$ cat src/rtl/fifo72_wr_gate.sv
// Write-side gate from an XGMII RX formatter into a 72-bit PHY queue FIFO.
// Optional statistics counters are enabled by defining L2SW_GATE_STATS_EN.
module fifo72_wr_gate #(
  parameter logic [9:0] MAX_WORDS = 10'd192
) (
  input  logic        sys_clk,
  input  logic        sys_rst_n,
  input  logic [71:0] in_data,
  input  logic        fifo_full,
  output logic [71:0] fifo_din,
  output logic        fifo_wr_en,
  output logic        busy,
  output logic [31:0] stat_frames,
  output logic [31:0] stat_drops,
  output logic [31:0] stat_truncs
);

  localparam logic [71:0] IDLE_WORD = {8'hFF, 64'h0707070707070707};
  localparam logic [71:0] ERR_WORD  = {8'hFF, 56'h07070707070707, 8'hFE};
  localparam logic [9:0]  LAST_CNT  = MAX_WORDS - 10'd1;

  typedef enum logic [1:0] {S_IDLE, S_PASS, S_ABORT, S_DROP} state_t;

  state_t      state_q, state_d;
  logic [71:0] r_q;
  logic [9:0]  wcnt_q, wcnt_d;
  logic        eof_seen_q, eof_seen_d;

  logic       is_start;
  logic       is_term;
  logic [7:0] term_lane;
  logic       pass_term_ok;
  logic       pass_cut;

  assign is_start = r_q[64] && (r_q[7:0] == 8'hFB);

  for (genvar gi = 0; gi < 8; gi++) begin : g_lane
    assign term_lane[gi] = r_q[64+gi] && (r_q[8*gi +: 8] == 8'hFD);
  end
  assign is_term = |term_lane;

  // A writable terminate always closes the frame, even at the word limit.
  assign pass_term_ok = is_term && !fifo_full;
  assign pass_cut     = !pass_term_ok && (fifo_full || (wcnt_q == LAST_CNT) || is_start);

  always_ff @(posedge sys_clk) begin
    if (!sys_rst_n) begin
      r_q        <= IDLE_WORD;
      state_q    <= S_IDLE;
      wcnt_q     <= '0;
      eof_seen_q <= 1'b0;
    end else begin
      r_q        <= in_data;
      state_q    <= state_d;
      wcnt_q     <= wcnt_d;
      eof_seen_q <= eof_seen_d;
    end
  end

  always_comb begin
    state_d    = state_q;
    wcnt_d     = wcnt_q;
    eof_seen_d = eof_seen_q;
    case (state_q)
      S_IDLE: begin
        if (is_start) begin
          if (!fifo_full) begin
            state_d = S_PASS;
            wcnt_d  = 10'd1;
          end else begin
            state_d = S_DROP;
          end
        end
      end
      S_PASS: begin
        if (pass_term_ok) begin
          state_d = S_IDLE;
          wcnt_d  = '0;
        end else if (pass_cut) begin
          state_d    = S_ABORT;
          wcnt_d     = '0;
          eof_seen_d = is_term;
        end else begin
          wcnt_d = wcnt_q + 10'd1;
        end
      end
      S_ABORT: begin
        // The frame's own terminate may already have passed; then skip DROP.
        if (!fifo_full) begin
          state_d    = (eof_seen_q || is_term) ? S_IDLE : S_DROP;
          eof_seen_d = 1'b0;
        end else begin
          eof_seen_d = eof_seen_q || is_term;
        end
      end
      S_DROP: begin
        if (is_term) state_d = S_IDLE;
      end
      default: state_d = S_IDLE;
    endcase
  end

  always_comb begin
    fifo_din   = r_q;
    fifo_wr_en = 1'b0;
    busy       = (state_q != S_IDLE);
    case (state_q)
      S_IDLE:  fifo_wr_en = is_start && !fifo_full;
      S_PASS:  fifo_wr_en = !pass_cut;
      S_ABORT: begin
        fifo_din   = ERR_WORD;
        fifo_wr_en = !fifo_full;
      end
      default: fifo_wr_en = 1'b0;
    endcase
  end

`ifdef L2SW_GATE_STATS_EN
  logic        inc_frame, inc_drop, inc_trunc;
  logic [31:0] frames_q, frames_d;
  logic [31:0] drops_q, drops_d;
  logic [31:0] truncs_q, truncs_d;

  assign inc_frame = (state_q == S_PASS) && pass_term_ok;
  assign inc_drop  = (state_q == S_IDLE) && is_start && fifo_full;
  assign inc_trunc = (state_q == S_PASS) && pass_cut;

  always_comb begin
    frames_d = frames_q + {31'd0, inc_frame};
    drops_d  = drops_q + {31'd0, inc_drop};
    truncs_d = truncs_q + {31'd0, inc_trunc};
  end

  always_ff @(posedge sys_clk) begin
    if (!sys_rst_n) begin
      frames_q <= '0;
      drops_q  <= '0;
      truncs_q <= '0;
    end else begin
      frames_q <= frames_d;
      drops_q  <= drops_d;
      truncs_q <= truncs_d;
    end
  end

  assign stat_frames = frames_q;
  assign stat_drops  = drops_q;
  assign stat_truncs = truncs_q;
`else
  assign stat_frames = 32'h0;
  assign stat_drops  = 32'h0;
  assign stat_truncs = 32'h0;
`endif

endmodule

$ cat config.mk
export PLATFORM = ihp-sg13g2
export DESIGN_NAME = fifo72_wr_gate
export DESIGN_NICKNAME = d
export VERILOG_FILES = /design/src/rtl/fifo72_wr_gate.sv
export SDC_FILE = /design/constraint.sdc
export NUM_CORES = 1
export LEC_CHECK = 0
export ABC_AREA = 1
export BUFFER_PORTS_ARGS = -buffer_cell sg13g2_buf_2
export CAP_MARGIN = 25
export CORE_UTILIZATION = 51
export CTS_CLUSTER_SIZE = 4
export DETAILED_ROUTE_END_ITERATION = 8
export GPL_ROUTABILITY_DRIVEN = 0
export PLACE_DENSITY = 0.95
export SYNTH_ARGS = -nofsm -noshare
export SYNTH_HDL_FRONTEND = slang
export SYNTH_SLANG_ARGS = --single-unit
$ cat constraint.sdc
create_clock -name sys_clk -period 4 [get_ports sys_clk]
set_clock_uncertainty 0.15 [all_clocks]
set_input_delay 0.6 -clock sys_clk [delete_from_list [all_inputs] [get_ports sys_clk]]
set_output_delay 0.6 -clock sys_clk [all_outputs]
set_load 0.005 [all_outputs]
After elaboration in Yosys (flattened, before gate mapping)

Cells that the tools add are included.

Bits in registers: 85
Bits of input ports: 75
Output and inout port bits: 170
Logic and storage cells: 70

Add/subtract/negate cells: 1
Eq/ne operators: 20
Multiplexer cells: 19
Reduce and logical (&&, ||, !) cells: 26

Operator list:

| kind                    | count |
|---|---|
| $eq A8 B8 Y1 const B    | 9 |
| $mux W72                | 1 |
| $mux W10                | 4 |
| $pmux W10 S2            | 1 |
| $mux W2                 | 7 |
| $logic_and A1 B1 Y1     | 12 |
| $ne A2 B2 Y1 const B    | 6 |
| $add A10 B1 Y10 const B | 1 |
| $eq A10 B8 Y1 const B   | 1 |
| $pmux W2 S4             | 1 |
| $reduce_or A8 Y1        | 1 |
| $reduce_and A3 Y1       | 2 |
| $reduce_bool A2 Y1      | 3 |
| $eq A2 B2 Y1 const B    | 2 |
| $reduce_and A4 Y1       | 1 |
| $logic_not A1 Y1        | 3 |
| $logic_or A1 B1 Y1      | 3 |
| $mux W1                 | 3 |
| $ne A3 B3 Y1 const B    | 1 |
| $pmux W1 S3             | 1 |
| $eq A2 B1 Y1 const B    | 1 |
| $logic_not A2 Y1        | 1 |
| $pmux W1 S2             | 1 |

Logic depth before layout (Yosys ltp)

Gate-level depths: netlist of the first run.

Depth after elaboration: 9
Gate-level depth with buffers: 12
Depth with buffers taken out: 12

Worst setup path before layout of the first run

No wires, ideal clock.

Path type: in2out
Start: input fifo_full
End: output fifo_wr_en
Arrival: 0.964 ns
Data required time: 3.250 ns
Path slack: 2.286 ns
Stages: 6
Cells stage by stage: inv_1 nand2_1 nand2b_1 nand2_1 nand2_1 o21ai_1

Word-level cells in the longest chain between the ends: 6
Elaborated cells on any way between the ends: 9
Classes of those cells: mux (1); reduce/logical (8)

RTL lines:

| item                | line         | RTL |
|---|---|---|
| start: declaration  | 9            | `input logic fifo_full,` |
| $logic_not A1 Y1    | 43, 108, 112 |  |
| $logic_and A1 B1 Y1 | 43           | `assign pass_term_ok = is_term && !fifo_full;` |
| $logic_not A1 Y1    | 44           | `assign pass_cut = !pass_term_ok && (fifo_full \|\| (wcnt_q == LAST_CNT) \|\| is_start);` |
| $logic_and A1 B1 Y1 | 44           |  |
| $logic_not A1 Y1    | 109          | `S_PASS: fifo_wr_en = !pass_cut;` |
| $pmux W1 S3 *       | 107          | `case (state_q)` |
| end: declaration    | 11           | `output logic fifo_wr_en,` |

Every way passes the cells marked *; elsewhere a longest branch is shown, timed or not.

Worst setup path in the final report of the first run

Start: register state_q[1]
End: output fifo_din[56]

Word-level cells in the longest chain between the ends: 2

RTL lines:

| item                     | line | RTL |
|---|---|---|
| start: declaration       | 24   | `state_t state_q, state_d;` |
| start signal: assignment | 54   | `state_q <= state_d;` |
| $eq A2 B2 Y1             | 107  |  |
| $mux W72                 | 107  |  |
| end: declaration         | 10   | `output logic [71:0] fifo_din,` |

No other way between the ends.

==> results of run 1 <==
per-stage QoR:
step,utilization,power (µW),hold slack (ns)
after CTS,0.686,2080,0.171
final,0.686,2070,0.169
after detailed placement,0.656,1550,0.161
after floorplan,-,1410,0.139
after global placement,0.656,1540,0.152
after global routing,0.686,2170,0.180
Yosys cell counts, types with 4 or more instances:
cell type        number
sg13g2_nor2_2         6
sg13g2_a21oi_1        9
sg13g2_nor2b_1       40
sg13g2_nand3_1       12
sg13g2_nand2_2        9
sg13g2_dfrbpq_1      85
sg13g2_nor2_1        30
sg13g2_inv_2          4
sg13g2_nand2b_1      67
sg13g2_nand2_1      100
sg13g2_inv_1         61
sg13g2_buf_1        111
sg13g2_nor3_1        10
placed cells by master (no fill, tap or decap), drive strengths merged:
cell type,n
buf,186
nand2,109
tielo,96
dfrbpq,85
tiehi,85
inv,76
nand2b,67
nor2b,41
nor2,36
nand3,12
nor3,11
a21oi,9
nand4,1
o21ai,1
and2,1
and3,1
a22oi,1
xor2,1
worst max-delay path, stage by stage (launching register included):
cell             delay [ns]
sg13g2_dfrbpq_1        0.20
sg13g2_inv_1           0.07
sg13g2_nor2_1          0.15
sg13g2_inv_1           0.13
sg13g2_buf_1           0.17
sg13g2_buf_1           0.15
sg13g2_buf_1           0.15
sg13g2_nand2b_1        0.07
sg13g2_buf_2           0.08
final cells by class:
type                    instances  area share
inverters                      65      0.0353
flip-flops and latches         85       0.407
clock buffers                  17      0.0383
repair buffers                169       0.146
tie cells                     181       0.128
clock inverters                11     0.00585
multi-input cells             291       0.240
power breakdown:
group / internal, µW / switching [µW]
Clock: 309 / 215
Sequential: 1180 / 16.2
Combinational: 145 / 205
Total: 1630 / 436
final timing paths:
check	startpoint	end	depth (start not counted)
min reg2reg	wcnt_q[4]	wcnt_q[4]	2
max reg2reg	r_q[9]	wcnt_q[2]	11
min	wcnt_q[4]	wcnt_q[4]	2
max	state_q[1]	fifo_din[56]	8
registers in the layout, summed over array words and instances, names as in the netlist:
signal / count
state_q: 2
eof_seen_q: 1
r_q: 72
wcnt_q: 10
per-layer routing:
layer | wire length (µm) | vias up | track usage
Metal2 | 10000 | 1372 | 0.254
Metal5 | 0 | - | 0
Metal1 | - | 1966 | -
Metal3 | 6350 | 88 | 0.120
Metal4 | 725 | 0 | 0.00178
logic make-up after synthesis:
family / count (synthesis)
AOI/OAI and AO/OA: 11
xor gates and xnor gates: 1
buffers and inverters: 177
DFF: 85
other: 2
and+or+nand+nor: 279
==> impl_metrics.sql, run 1 <==
INSERT INTO impl_metrics (metric_group, metric, value, unit) VALUES
('outcome', 'status', 'finished, violations left', ''),
('outcome', 'failed_checks', 'fanout limit', ''),
('drt', 'avgViaCountPerCell', '4.18', ''),
('floorplanning', 'start_util', '0.523', ''),
('sta', 'rsz0062_at_grt', 'no', ''),
('sta', 'number_of_max_fanout_violations_in_the_final_report', '1', ''),
('floorplanning', 'die_area', '25200', 'µm²'),
('run', 'cap_viol_max_count', '0', ''),
('finish', 'seqCellArea', '4160', 'µm²'),
('sta', 'period_needed', '2.26', 'ns'),
('logic_synthesis', 'yosys_register_bits', '85', ''),
('floorplanning', 'std_cell_rows', '32', ''),
('clock_network', 'post-cts-setup-buffers', '0', ''),
('placed_design', 'dpl-instance-area', '9790', 'µm²'),
('sta', 'achievable-frequency', '443', 'MHz'),
('floorplanning', 'design.portCount', '245', ''),
('finish', 'combined_area_of_the_multi_input_logic_cells', '2450', 'µm²'),
('drt', 'count_of_unresolved_drc_violations_after_routing', '0', ''),
('sta', 'max_slew_margin', '0.897', ''),
('finish', 'design_area', '10200', 'µm²'),
('placed_design', 'io_buffers', '148', ''),
('finish', 'post_route_cells_drive_above_1_share', '0.227', ''),
('drt', 'drt-total-wl', '17.1', 'mm'),
('logic_synthesis', 'yosysWarningCount', '1', ''),
('setup_path', 'rrSetupSlack', '2.48', 'ns'),
('finish', 'final_net_count', '885', ''),
('clock_network', 'clockRootBuffer', 'sg13g2_buf_4', ''),
('floorplanning', 'floorplan.die.width', '159', 'µm'),
('logic_synthesis', 'synth.area.mux_share', '0', ''),
('sta', 'worst_slack', '1.74', 'ns'),
('clock_network', 'tritoncts', 'done', ''),
('sta', 'number_of_failing_hold_endpoints_at_the_final_stage', '0', ''),
('finish', 'flow.area_growth_from_synthesis', '31.1', '%'),
('sta', 'fin_setup_tns', '0', 'ns'),
('sta', 'layout_worst_path_cycle_share', '0.564', ''),
('logic_synthesis', 'post_synth_main_area_contributors', 'sg13g2_dfrbpq_1 53%, sg13g2_buf_1 10%, sg13g2_nand2_1 9.3%', ''),
('sta', 'slew_violations', '0', ''),
('logic_synthesis', 'synthDistinctLibCells', '24', ''),
('logic_synthesis', 'avgSynthCellArea', '14.1', 'µm²'),
('setup_path', 'critical_path_sink_type', 'output port', ''),
('grt', 'grt-ovfl-total', '0', ''),
('logic_synthesis', 'synth_comb_area_leader', 'simple AND/OR/NAND/NOR gates', ''),
('setup_path', 'largest_fanout_of_any_net_on_the_critical_path', '8', ''),
('logic_synthesis', 'yosysTopAreaCell', 'sg13g2_dfrbpq_1', ''),
('clock_network', 'clk_latency', '0.33', 'ns'),
('power', 'p_leak', '0.347', 'µW'),
('finish', 'nFillCells', '755', ''),
('drt', 'number_of_design_rule_violations_left_by_the_first_detailed_router_iteration', '278', ''),
('placed_design', 'detailedPlace.worstSlack', '2.04', 'ns'),
('logic_synthesis', 'yosys.area_share.xor_xnor', '0.00186', ''),
('setup_path', 'critPathRequiredTime', '3.25', 'ns'),
('floorplanning', 'nWellTaps', '0', ''),
('finish', 'n_antenna_cell', '0', ''),
('power', 'power_density', '202', 'nW/µm²'),
('setup_path', 'crit_arrival', '1.51', 'ns'),
('logic_synthesis', 'synthesized_area_fraction_occupied_by_ao_oa_aoi_and_oai_cells', '0.0130', ''),
('placed_design', 'post-dp-hpwl', '14.6', 'mm'),
('drt', 'route.antenna.remaining_nets', '0', ''),
('clock_network', 'buffer_levels_on_the_longest_clock_path', '2', ''),
('drt', 'detail_route.wl_per_cell', '20.9', 'µm'),
('logic_synthesis', 'post_synth_and_or_nand_nor_area_fraction', '0.299', ''),
('power', 'ir_worst_vdd', '0.00571', 'V'),
('logic_synthesis', 'synthesis.instances', '555', ''),
('finish', 'fin_cells', '819', ''),
('clock_network', 'cts-hold-fix-buffers', '0', ''),
('logic_synthesis', 'top_reg_cell_synth', 'sg13g2_dfrbpq_1', ''),
('clock_network', 'clk_transition_reported_paths', '0.03', 'ns'),
('sta', 'setup_viol', '0', ''),
('clock_network', 'numClockSinks', '85', ''),
('drt', 'drt-pass1-iter-count', '4', ''),
('placed_design', 'dp.cells', '791', '');
(Power assumes the default switching activity.)
==> inputs of run 2 (changes only) <==
--- a/config.mk
+++ b/config.mk
@@ -8,11 +8,11 @@
 export ABC_AREA = 1
 export BUFFER_PORTS_ARGS = -buffer_cell sg13g2_buf_2
 export CAP_MARGIN = 25
-export CORE_UTILIZATION = 51
+export CORE_UTILIZATION = 47
 export CTS_CLUSTER_SIZE = 4
 export DETAILED_ROUTE_END_ITERATION = 8
 export GPL_ROUTABILITY_DRIVEN = 0
-export PLACE_DENSITY = 0.95
+export PLACE_DENSITY = 0.9
 export SYNTH_ARGS = -nofsm -noshare
 export SYNTH_HDL_FRONTEND = slang
 export SYNTH_SLANG_ARGS = --single-unit
==> constraint.sdc (replaced) <==
create_clock -name sys_clk -period 2.32 [get_ports sys_clk]
set_clock_uncertainty 0.15 [all_clocks]
set_input_delay 0.348 -clock sys_clk [delete_from_list [all_inputs] [get_ports sys_clk]]
set_output_delay 0.348 -clock sys_clk [all_outputs]
set_load 0.005 [all_outputs]
==> impl_metrics.sql, run 2 (synthesis results as in run 1) <==
INSERT INTO impl_metrics (metric_group, metric, value, unit) VALUES
('outcome', 'status', 'finished, violations left', ''),
('outcome', 'failed_checks', 'fanout limit', ''),
('floorplanning', 'design.portCount', '245', ''),
('setup_path', 'critPathLaunchType', 'register', ''),
('power', 'p_leak', '0.380', 'µW'),
('finish', 'nFillCells', '766', ''),
('sta', 'slew_violations', '0', ''),
('finish', 'n_antenna_cell', '0', ''),
('setup_path', 'crit_arrival', '1.61', 'ns'),
('drt', 'number_of_design_rule_violations_left_by_the_first_detailed_router_iteration', '235', ''),
('power', 'total_internal_power', '2860', 'µW'),
('clock_network', 'tritoncts', 'done', ''),
('grt', 'grt_usage', '0.0919', ''),
('setup_path', 'crit_path_frequent_cell', 'sg13g2_buf_1', ''),
('sta', 'layout_worst_path_cycle_share', '0.908', ''),
('setup_path', 'timing.reg2reg.worst_path_depth', '11', ''),
('finish', 'top_regs', 'r_q: 72 flops, wcnt_q: 10 flops, state_q: 2 flops', ''),
('floorplanning', 'die_h', '164', 'µm'),
('finish', 'mostFrequentLayoutCells', '149 x sg13g2_buf_2, 100 x sg13g2_nand2_1, 96 x sg13g2_tielo', ''),
('drt', 'drt-total-wl', '19.5', 'mm'),
('setup_path', 'largest_fanout_of_any_net_on_the_critical_path', '8', ''),
('power', 'clockPowerShare', '0.253', ''),
('sta', 'period_needed', '2.11', 'ns'),
('setup_path', 'timing.critical_path.depth', '8', ''),
('sta', 'number_of_failing_hold_endpoints_at_the_final_stage', '0', ''),
('drt', 'detail_route.wl_per_cell', '22.3', 'µm'),
('floorplanning', 'start_util', '0.487', ''),
('clock_network', 'clk_transition_reported_paths', '0.04', 'ns'),
('grt', 'grt_start_max_net_pins', '17', ''),
('placed_design', 'dpl-instance-area', '9790', 'µm²'),
('power', 'power_density', '329', 'nW/µm²'),
('sta', 'setup_viol', '0', ''),
('finish', 'most_common_cell_after_layout_fill_and_taps_aside', 'sg13g2_buf_2', ''),
('sta', 'max_slew_margin', '0.895', ''),
('clock_network', 'number_of_buffers_added_by_the_clock_tree_synthesis_step', '17', ''),
('grt', 'first_global_vias', '3692', ''),
('finish', 'final_net_count', '939', ''),
('setup_path', 'rrSetupSlack', '0.77', 'ns'),
('power', 'sw_frac_of_total', '0.219', ''),
('clock_network', 'numClockSinks', '85', ''),
('drt', 'route.antenna.remaining_nets', '0', ''),
('power', 'ir_worst_vdd', '0.00468', 'V'),
('sta', 'rsz0062_at_grt', 'no', ''),
('setup_path', 'critical_path_sink_type', 'output port', ''),
('sta', 'number_of_max_fanout_violations_in_the_final_report', '1', ''),
('placed_design', 'io_buffers', '148', ''),
('floorplanning', 'floorplan.die.width', '164', 'µm'),
('drt', 'avgViaCountPerCell', '4.36', ''),
('setup_path', 'cp_cell_instances', 'inv_1 > nor2_2 > inv_1 > buf_1 > buf_1 > buf_1 > nand2b_1 > buf_2', ''),
('setup_path', 'max_stage_delay_on_crit_path', '0.20', 'ns'),
('floorplanning', 'design.core.area', '16000', 'µm²'),
('sta', 'achievable-frequency', '475', 'MHz'),
('finish', 'flow.area_growth_from_synthesis', '42.5', '%'),
('drt', 'count_of_unresolved_drc_violations_after_routing', '0', ''),
('clock_network', 'clk_latency', '0.34', 'ns'),
('finish', 'post_route_cells_drive_above_1_share', '0.215', ''),
('setup_path', 'cp_num_buf_inv', '6', ''),
('placed_design', 'dp.cells', '791', ''),
('finish', 'finalCoreUtilization', '0.693', ''),
('finish', 'fin_cells', '873', ''),
('grt', 'grt-ovfl-total', '0', ''),
('finish', 'number_of_flip_flops_in_the_largest_register', '72', ''),
('run', 'cap_viol_max_count', '0', ''),
('finish', 'max_flop_register', 'r_q', ''),
('power', 'power.switching', '802', 'µW'),
('sta', 'holdWs', '0.0119', 'ns'),
('setup_path', 'critPathRequiredTime', '1.82', 'ns'),
('floorplanning', 'die_area', '26900', 'µm²'),
('sta', 'timing_worst_slew_pin_value', '0.264', 'ns'),
('setup_path', 'critical_path_class', 'register to output port', ''),
('drt', 'drt-pass1-iter-count', '5', ''),
('power', 'power.sequential.fraction', '0.562', ''),
('clock_network', 'clockRootBuffer', 'sg13g2_buf_4', ''),
('power', 'combinationalPowerShare', '0.186', ''),
('clock_network', 'buffer_levels_on_the_longest_clock_path', '2', ''),
('grt', 'antenna_found_initial', '0', ''),
('floorplanning', 'nWellTaps', '0', ''),
('grt', 'grt_first_pass_wirelength', '26.8', 'mm'),
('floorplanning', 'std_cell_rows', '33', ''),
('finish', 'design_area', '11100', 'µm²'),
('placed_design', 'post-dp-hpwl', '14.6', 'mm'),
('sta', 'fin_setup_tns', '0', 'ns'),
('setup_path', 'crit_path_top_delay_cell', 'sg13g2_buf_1', ''),
('hold_path', 'whs_path_depth', '3', ''),
('clock_network', 'post-cts-setup-buffers', '0', ''),
('hold_path', 'hold_path_class', 'input port to register', ''),
('setup_path', 'timing.critical_path.max_delay_family', 'buffers and inverters', ''),
('drt', 'vias', '3805', ''),
('clock_network', 'htree_levels', '4', '');
## run 2: layout make-up
class / instances / area (µm²) / share of cell area
Clock buffer: 17 / 392 / 0.0352
Clock inverter: 11 / 59.9 / 0.00538
Inverter: 65 / 361 / 0.0324
Multi-Input combinational cell: 291 / 2460 / 0.221
Sequential cell: 85 / 4160 / 0.374
Tie cell: 181 / 1310 / 0.118
Timing Repair Buffer: 223 / 2380 / 0.214
## run 2: final timing paths
check,startpoint,endpoint
hold / removal,in_data[22],r_q[22]
setup reg to reg,r_q[55],wcnt_q[8]
setup / recovery,state_q[1],fifo_din[49]
hold reg to reg,wcnt_q[4],wcnt_q[4]
## run 2: what timing repair did
action | 4_1_cts | 5_1_grt
setup endpoints to repair | 0 | 8
hold endpoints to repair | 40 | 14
hold buffers | 40 | 14
gates resized for setup | 0 | 1
## run 2: power by group through the flow
stage	Clock, µW	Combinational (µW)	Sequential (µW)
detailed placement	0	602	2080
global placement	0	583	2070
finish	926	681	2060
floorplan	0	359	2070
global route	999	760	2060
CTS	944	648	2060
## run 2: metrics by stage
step,worst slack (ns),power (µW)
5_1_grt,0.0668,3820
6_report,0.214,3670
3_3_place_gp,0.629,2660
4_1_cts,0.135,3650
2_1_floorplan,1.00,2430
3_5_place_dp,0.515,2680
## run 2: metal layers
layer	track usage	wire, µm	vias to the layer above
Metal1	-	-	2068
Metal2	0.261	11800	1613
Metal3	0.120	6890	120
Metal4	0.00391	771	4
Metal5	0	11	-
## run 2: worst reg2reg max path, stage by stage, from the launching register on
cell and delay [ns]:
sg13g2_dfrbpq_1 0.19, sg13g2_nand2_1 0.06, sg13g2_nor3_1 0.06, sg13g2_nand2_1 0.04
sg13g2_nand2_1 0.07, sg13g2_nor2_1 0.08, sg13g2_nand2_2 0.09, sg13g2_nand2_2 0.06
sg13g2_nand3_1 0.23, sg13g2_nand2_2 0.09, sg13g2_nand2_2 0.14, sg13g2_nor3_1 0.14
==> inputs of run 3 (changes only) <==
--- a/config.mk
+++ b/config.mk
@@ -8,11 +8,12 @@
 export ABC_AREA = 1
 export BUFFER_PORTS_ARGS = -buffer_cell sg13g2_buf_2
 export CAP_MARGIN = 25
-export CORE_UTILIZATION = 47
+export CORE_UTILIZATION = 46
+export CTS_BUF_LIST = sg13g2_buf_4 sg13g2_buf_8
 export CTS_CLUSTER_SIZE = 4
 export DETAILED_ROUTE_END_ITERATION = 8
 export GPL_ROUTABILITY_DRIVEN = 0
-export PLACE_DENSITY = 0.9
+export PLACE_DENSITY = 0.88
 export SYNTH_ARGS = -nofsm -noshare
 export SYNTH_HDL_FRONTEND = slang
 export SYNTH_SLANG_ARGS = --single-unit
==> impl_metrics.sql, run 3 (synthesis results as in run 1) <==
INSERT INTO impl_metrics (metric_group, metric, value, unit) VALUES
('hold_path', 'hold_path_class', 'input port to register', ''),
('setup_path', 'cp_cell_instances', 'inv_1 > nor2_1 > inv_1 > buf_1 > buf_1 > nand2b_1 > buf_2', ''),
('grt', 'grt_start_max_net_pins', '17', ''),
('drt', 'route.antenna.remaining_nets', '0', ''),
('drt', 'drt-total-wl', '18.2', 'mm'),
('clock_network', 'clk_transition_reported_paths', '0.04', 'ns'),
('clock_network', 'tritoncts', 'done', ''),
('outcome', 'status', 'finished, violations left', ''),
('finish', 'number_of_flip_flops_in_the_largest_register', '72', ''),
('hold_path', 'worst_hold_startpoint', 'in_data[38]', ''),
('outcome', 'failed_checks', 'fanout limit', ''),
('grt', 'grt-ovfl-total', '0', ''),
('setup_path', 'largest_fanout_of_any_net_on_the_critical_path', '8', ''),
('finish', 'most_common_cell_after_layout_fill_and_taps_aside', 'sg13g2_buf_2', ''),
('grt', 'globalRoutemetal2Util', '0.223', ''),
('drt', 'count_of_unresolved_drc_violations_after_routing', '0', ''),
('setup_path', 'max_stage_delay_on_crit_path', '0.26', 'ns'),
('setup_path', 'crit_path_top_delay_cell', 'sg13g2_nor2_1', ''),
('finish', 'top_regs', 'r_q: 72 flops, wcnt_q: 10 flops, state_q: 2 flops', ''),
('drt', 'drt-pass1-iter-count', '4', ''),
('power', 'p_leak', '0.433', 'µW'),
('hold_path', 'whs_path_depth', '3', ''),
('sta', 'rsz0062_at_grt', 'no', ''),
('sta', 'setup_viol', '0', ''),
('finish', 'finalCoreUtilization', '0.643', ''),
('clock_network', 'clockRootBuffer', 'sg13g2_buf_4', ''),
('grt', 'grtUsagemetal4', '0', ''),
('power', 'ir_worst_vdd', '0.00406', 'V'),
('sta', 'slew_violations', '0', ''),
('drt', 'number_of_design_rule_violations_left_by_the_first_detailed_router_iteration', '272', ''),
('setup_path', 'critical_path_sink_type', 'output port', ''),
('sta', 'timing_worst_slew_pin_value', '0.303', 'ns'),
('finish', 'post_route_cells_drive_above_1_share', '0.219', ''),
('grt', 'grt_usage', '0.0800', ''),
('power', 'power_density', '338', 'nW/µm²'),
('hold_path', 'min_to', 'r_q[38]', ''),
('setup_path', 'r2r_start', 'state_q[1]', ''),
('finish', 'nFillCells', '865', ''),
('setup_path', 'critical_path_class', 'register to output port', ''),
('finish', 'flow.area_growth_from_synthesis', '37.1', '%'),
('clock_network', 'clk_latency', '0.33', 'ns'),
('drt', 'avgViaCountPerCell', '4.16', ''),
('clock_network', 'cts_resized', '0', ''),
('clock_network', 'htree_levels', '4', ''),
('setup_path', 'critPathLaunchType', 'register', ''),
('placed_design', 'io_buffers', '148', ''),
('setup_path', 'crit_arrival', '1.50', 'ns'),
('sta', 'number_of_max_fanout_violations_in_the_final_report', '1', ''),
('drt', 'vias', '3531', ''),
('floorplanning', 'start_util', '0.469', ''),
('sta', 'number_of_failing_hold_endpoints_at_the_final_stage', '0', ''),
('floorplanning', 'die_h', '165', 'µm'),
('floorplanning', 'nWellTaps', '0', ''),
('floorplanning', 'std_cell_rows', '34', ''),
('run', 'cap_viol_max_count', '0', ''),
('sta', 'max_slew_margin', '0.879', ''),
('grt', 'global_route.peak_usage_layer', 'Metal2', ''),
('drt', 'detail_route.wl_per_cell', '21.4', 'µm'),
('clock_network', 'buffer_levels_on_the_longest_clock_path', '2', ''),
('finish', 'n_antenna_cell', '0', ''),
('setup_path', 'timing.reg2reg.worst_path_depth', '9', ''),
('finish', 'mostFrequentLayoutCells', '148 x sg13g2_buf_2, 100 x sg13g2_nand2_1, 96 x sg13g2_tielo', ''),
('setup_path', 'worst_r2r_endpoint', 'state_q[0]', ''),
('setup_path', 'critPathRequiredTime', '1.82', 'ns'),
('sta', 'period_needed', '1.99', 'ns'),
('placed_design', 'post-dp-hpwl', '14.4', 'mm'),
('grt', 'grtUsagemetal3', '0.110', ''),
('grt', 'antenna_found_initial', '0', ''),
('sta', 'fin_setup_tns', '0', 'ns'),
('clock_network', 'numClockSinks', '85', ''),
('setup_path', 'rrSetupSlack', '0.75', 'ns'),
('sta', 'layout_worst_path_cycle_share', '0.859', ''),
('floorplanning', 'design.core.area', '16700', 'µm²'),
('finish', 'max_flop_register', 'r_q', ''),
('setup_path', 'timing.critical_path.max_delay_family', 'buffers and inverters', ''),
('power', 'fin_total_pwr', '3620', 'µW'),
('sta', 'achievable-frequency', '502', 'MHz'),
('finish', 'final_net_count', '914', ''),
('floorplanning', 'die_area', '27300', 'µm²'),
('floorplanning', 'floorplan.die.width', '165', 'µm'),
('floorplanning', 'design.portCount', '245', ''),
('clock_network', 'number_of_buffers_added_by_the_clock_tree_synthesis_step', '17', ''),
('setup_path', 'cp_num_buf_inv', '5', ''),
('grt', 'first_global_vias', '3404', ''),
('grt', 'grt_first_pass_wirelength', '24.0', 'mm');
[run 3: cell types whose count changed in the layout (fill, tap and decap cells not counted), sizes merged]
| cell | previous run | this run |
|---|---|---|
| dlygate4sd3 | 54 | 28 |
| buf | 186 | 187 |
[run 3: final cells by class]
type	instances	area (µm²)	area share
timing repair buffer	198	1960	0.183
clock buffer	17	392	0.0366
sequential	85	4160	0.389
inverter	65	361	0.0337
clock inverter	11	59.9	0.00559
tie	181	1310	0.123
multi-input combinational	291	2450	0.229
[run 3: layer usage]
metal / wire length [µm] / vias up
Metal5: 5 / -
Metal4: 515 / 2
Metal3: 6490 / 68
Metal2: 11200 / 1448
Metal1: - / 2013
[run 3: how the worst max path moves through the flow]
| stage | from | end | cells after the start |
|---|---|---|---|
| after floorplan | wcnt_q[1] | fifo_wr_en | 11 |
| after global placement | state_q[1] | fifo_din[64] | 7 |
| after detailed placement | state_q[1] | fifo_din[49] | 7 |
| after CTS | state_q[1] | fifo_din[49] | 7 |
| after global routing | state_q[1] | fifo_din[50] | 7 |
| final | state_q[1] | fifo_din[70] | 7 |
[run 3: power breakdown]
part,internal (µW),switching [µW]
Combinational,275,364
Clock,534,385
Sequential,2030,27.9
[run 3: worst register-to-register path, stage delays in order (launching register included)]
cell             delay [ns]
sg13g2_dfrbpq_1        0.20
sg13g2_inv_1           0.07
sg13g2_nor2_1          0.26
sg13g2_inv_1           0.19
sg13g2_buf_1           0.19
sg13g2_nor2_1          0.13
sg13g2_a21oi_1         0.09
sg13g2_nand3_1         0.06
sg13g2_nand2_1         0.07
sg13g2_nor2b_1         0.05
[run 3: per-stage QoR]
step                      instance area, µm²  setup slack (ns)  std cells  hold WS [ns]
final                                  10700             0.327        848        0.0150
after global placement                  9800             0.790        792         0.149
after floorplan                         9110              1.00        734         0.139
after detailed placement                9800             0.680        792         0.155
after CTS                              10300             0.312        823      0.000156
after global routing                   10700             0.150        848      0.000354
[run 3: repair_timing]
item                      CTS  global route
hold endpoints to repair    3            25
hold buffers                3            25
setup buffers               0             0
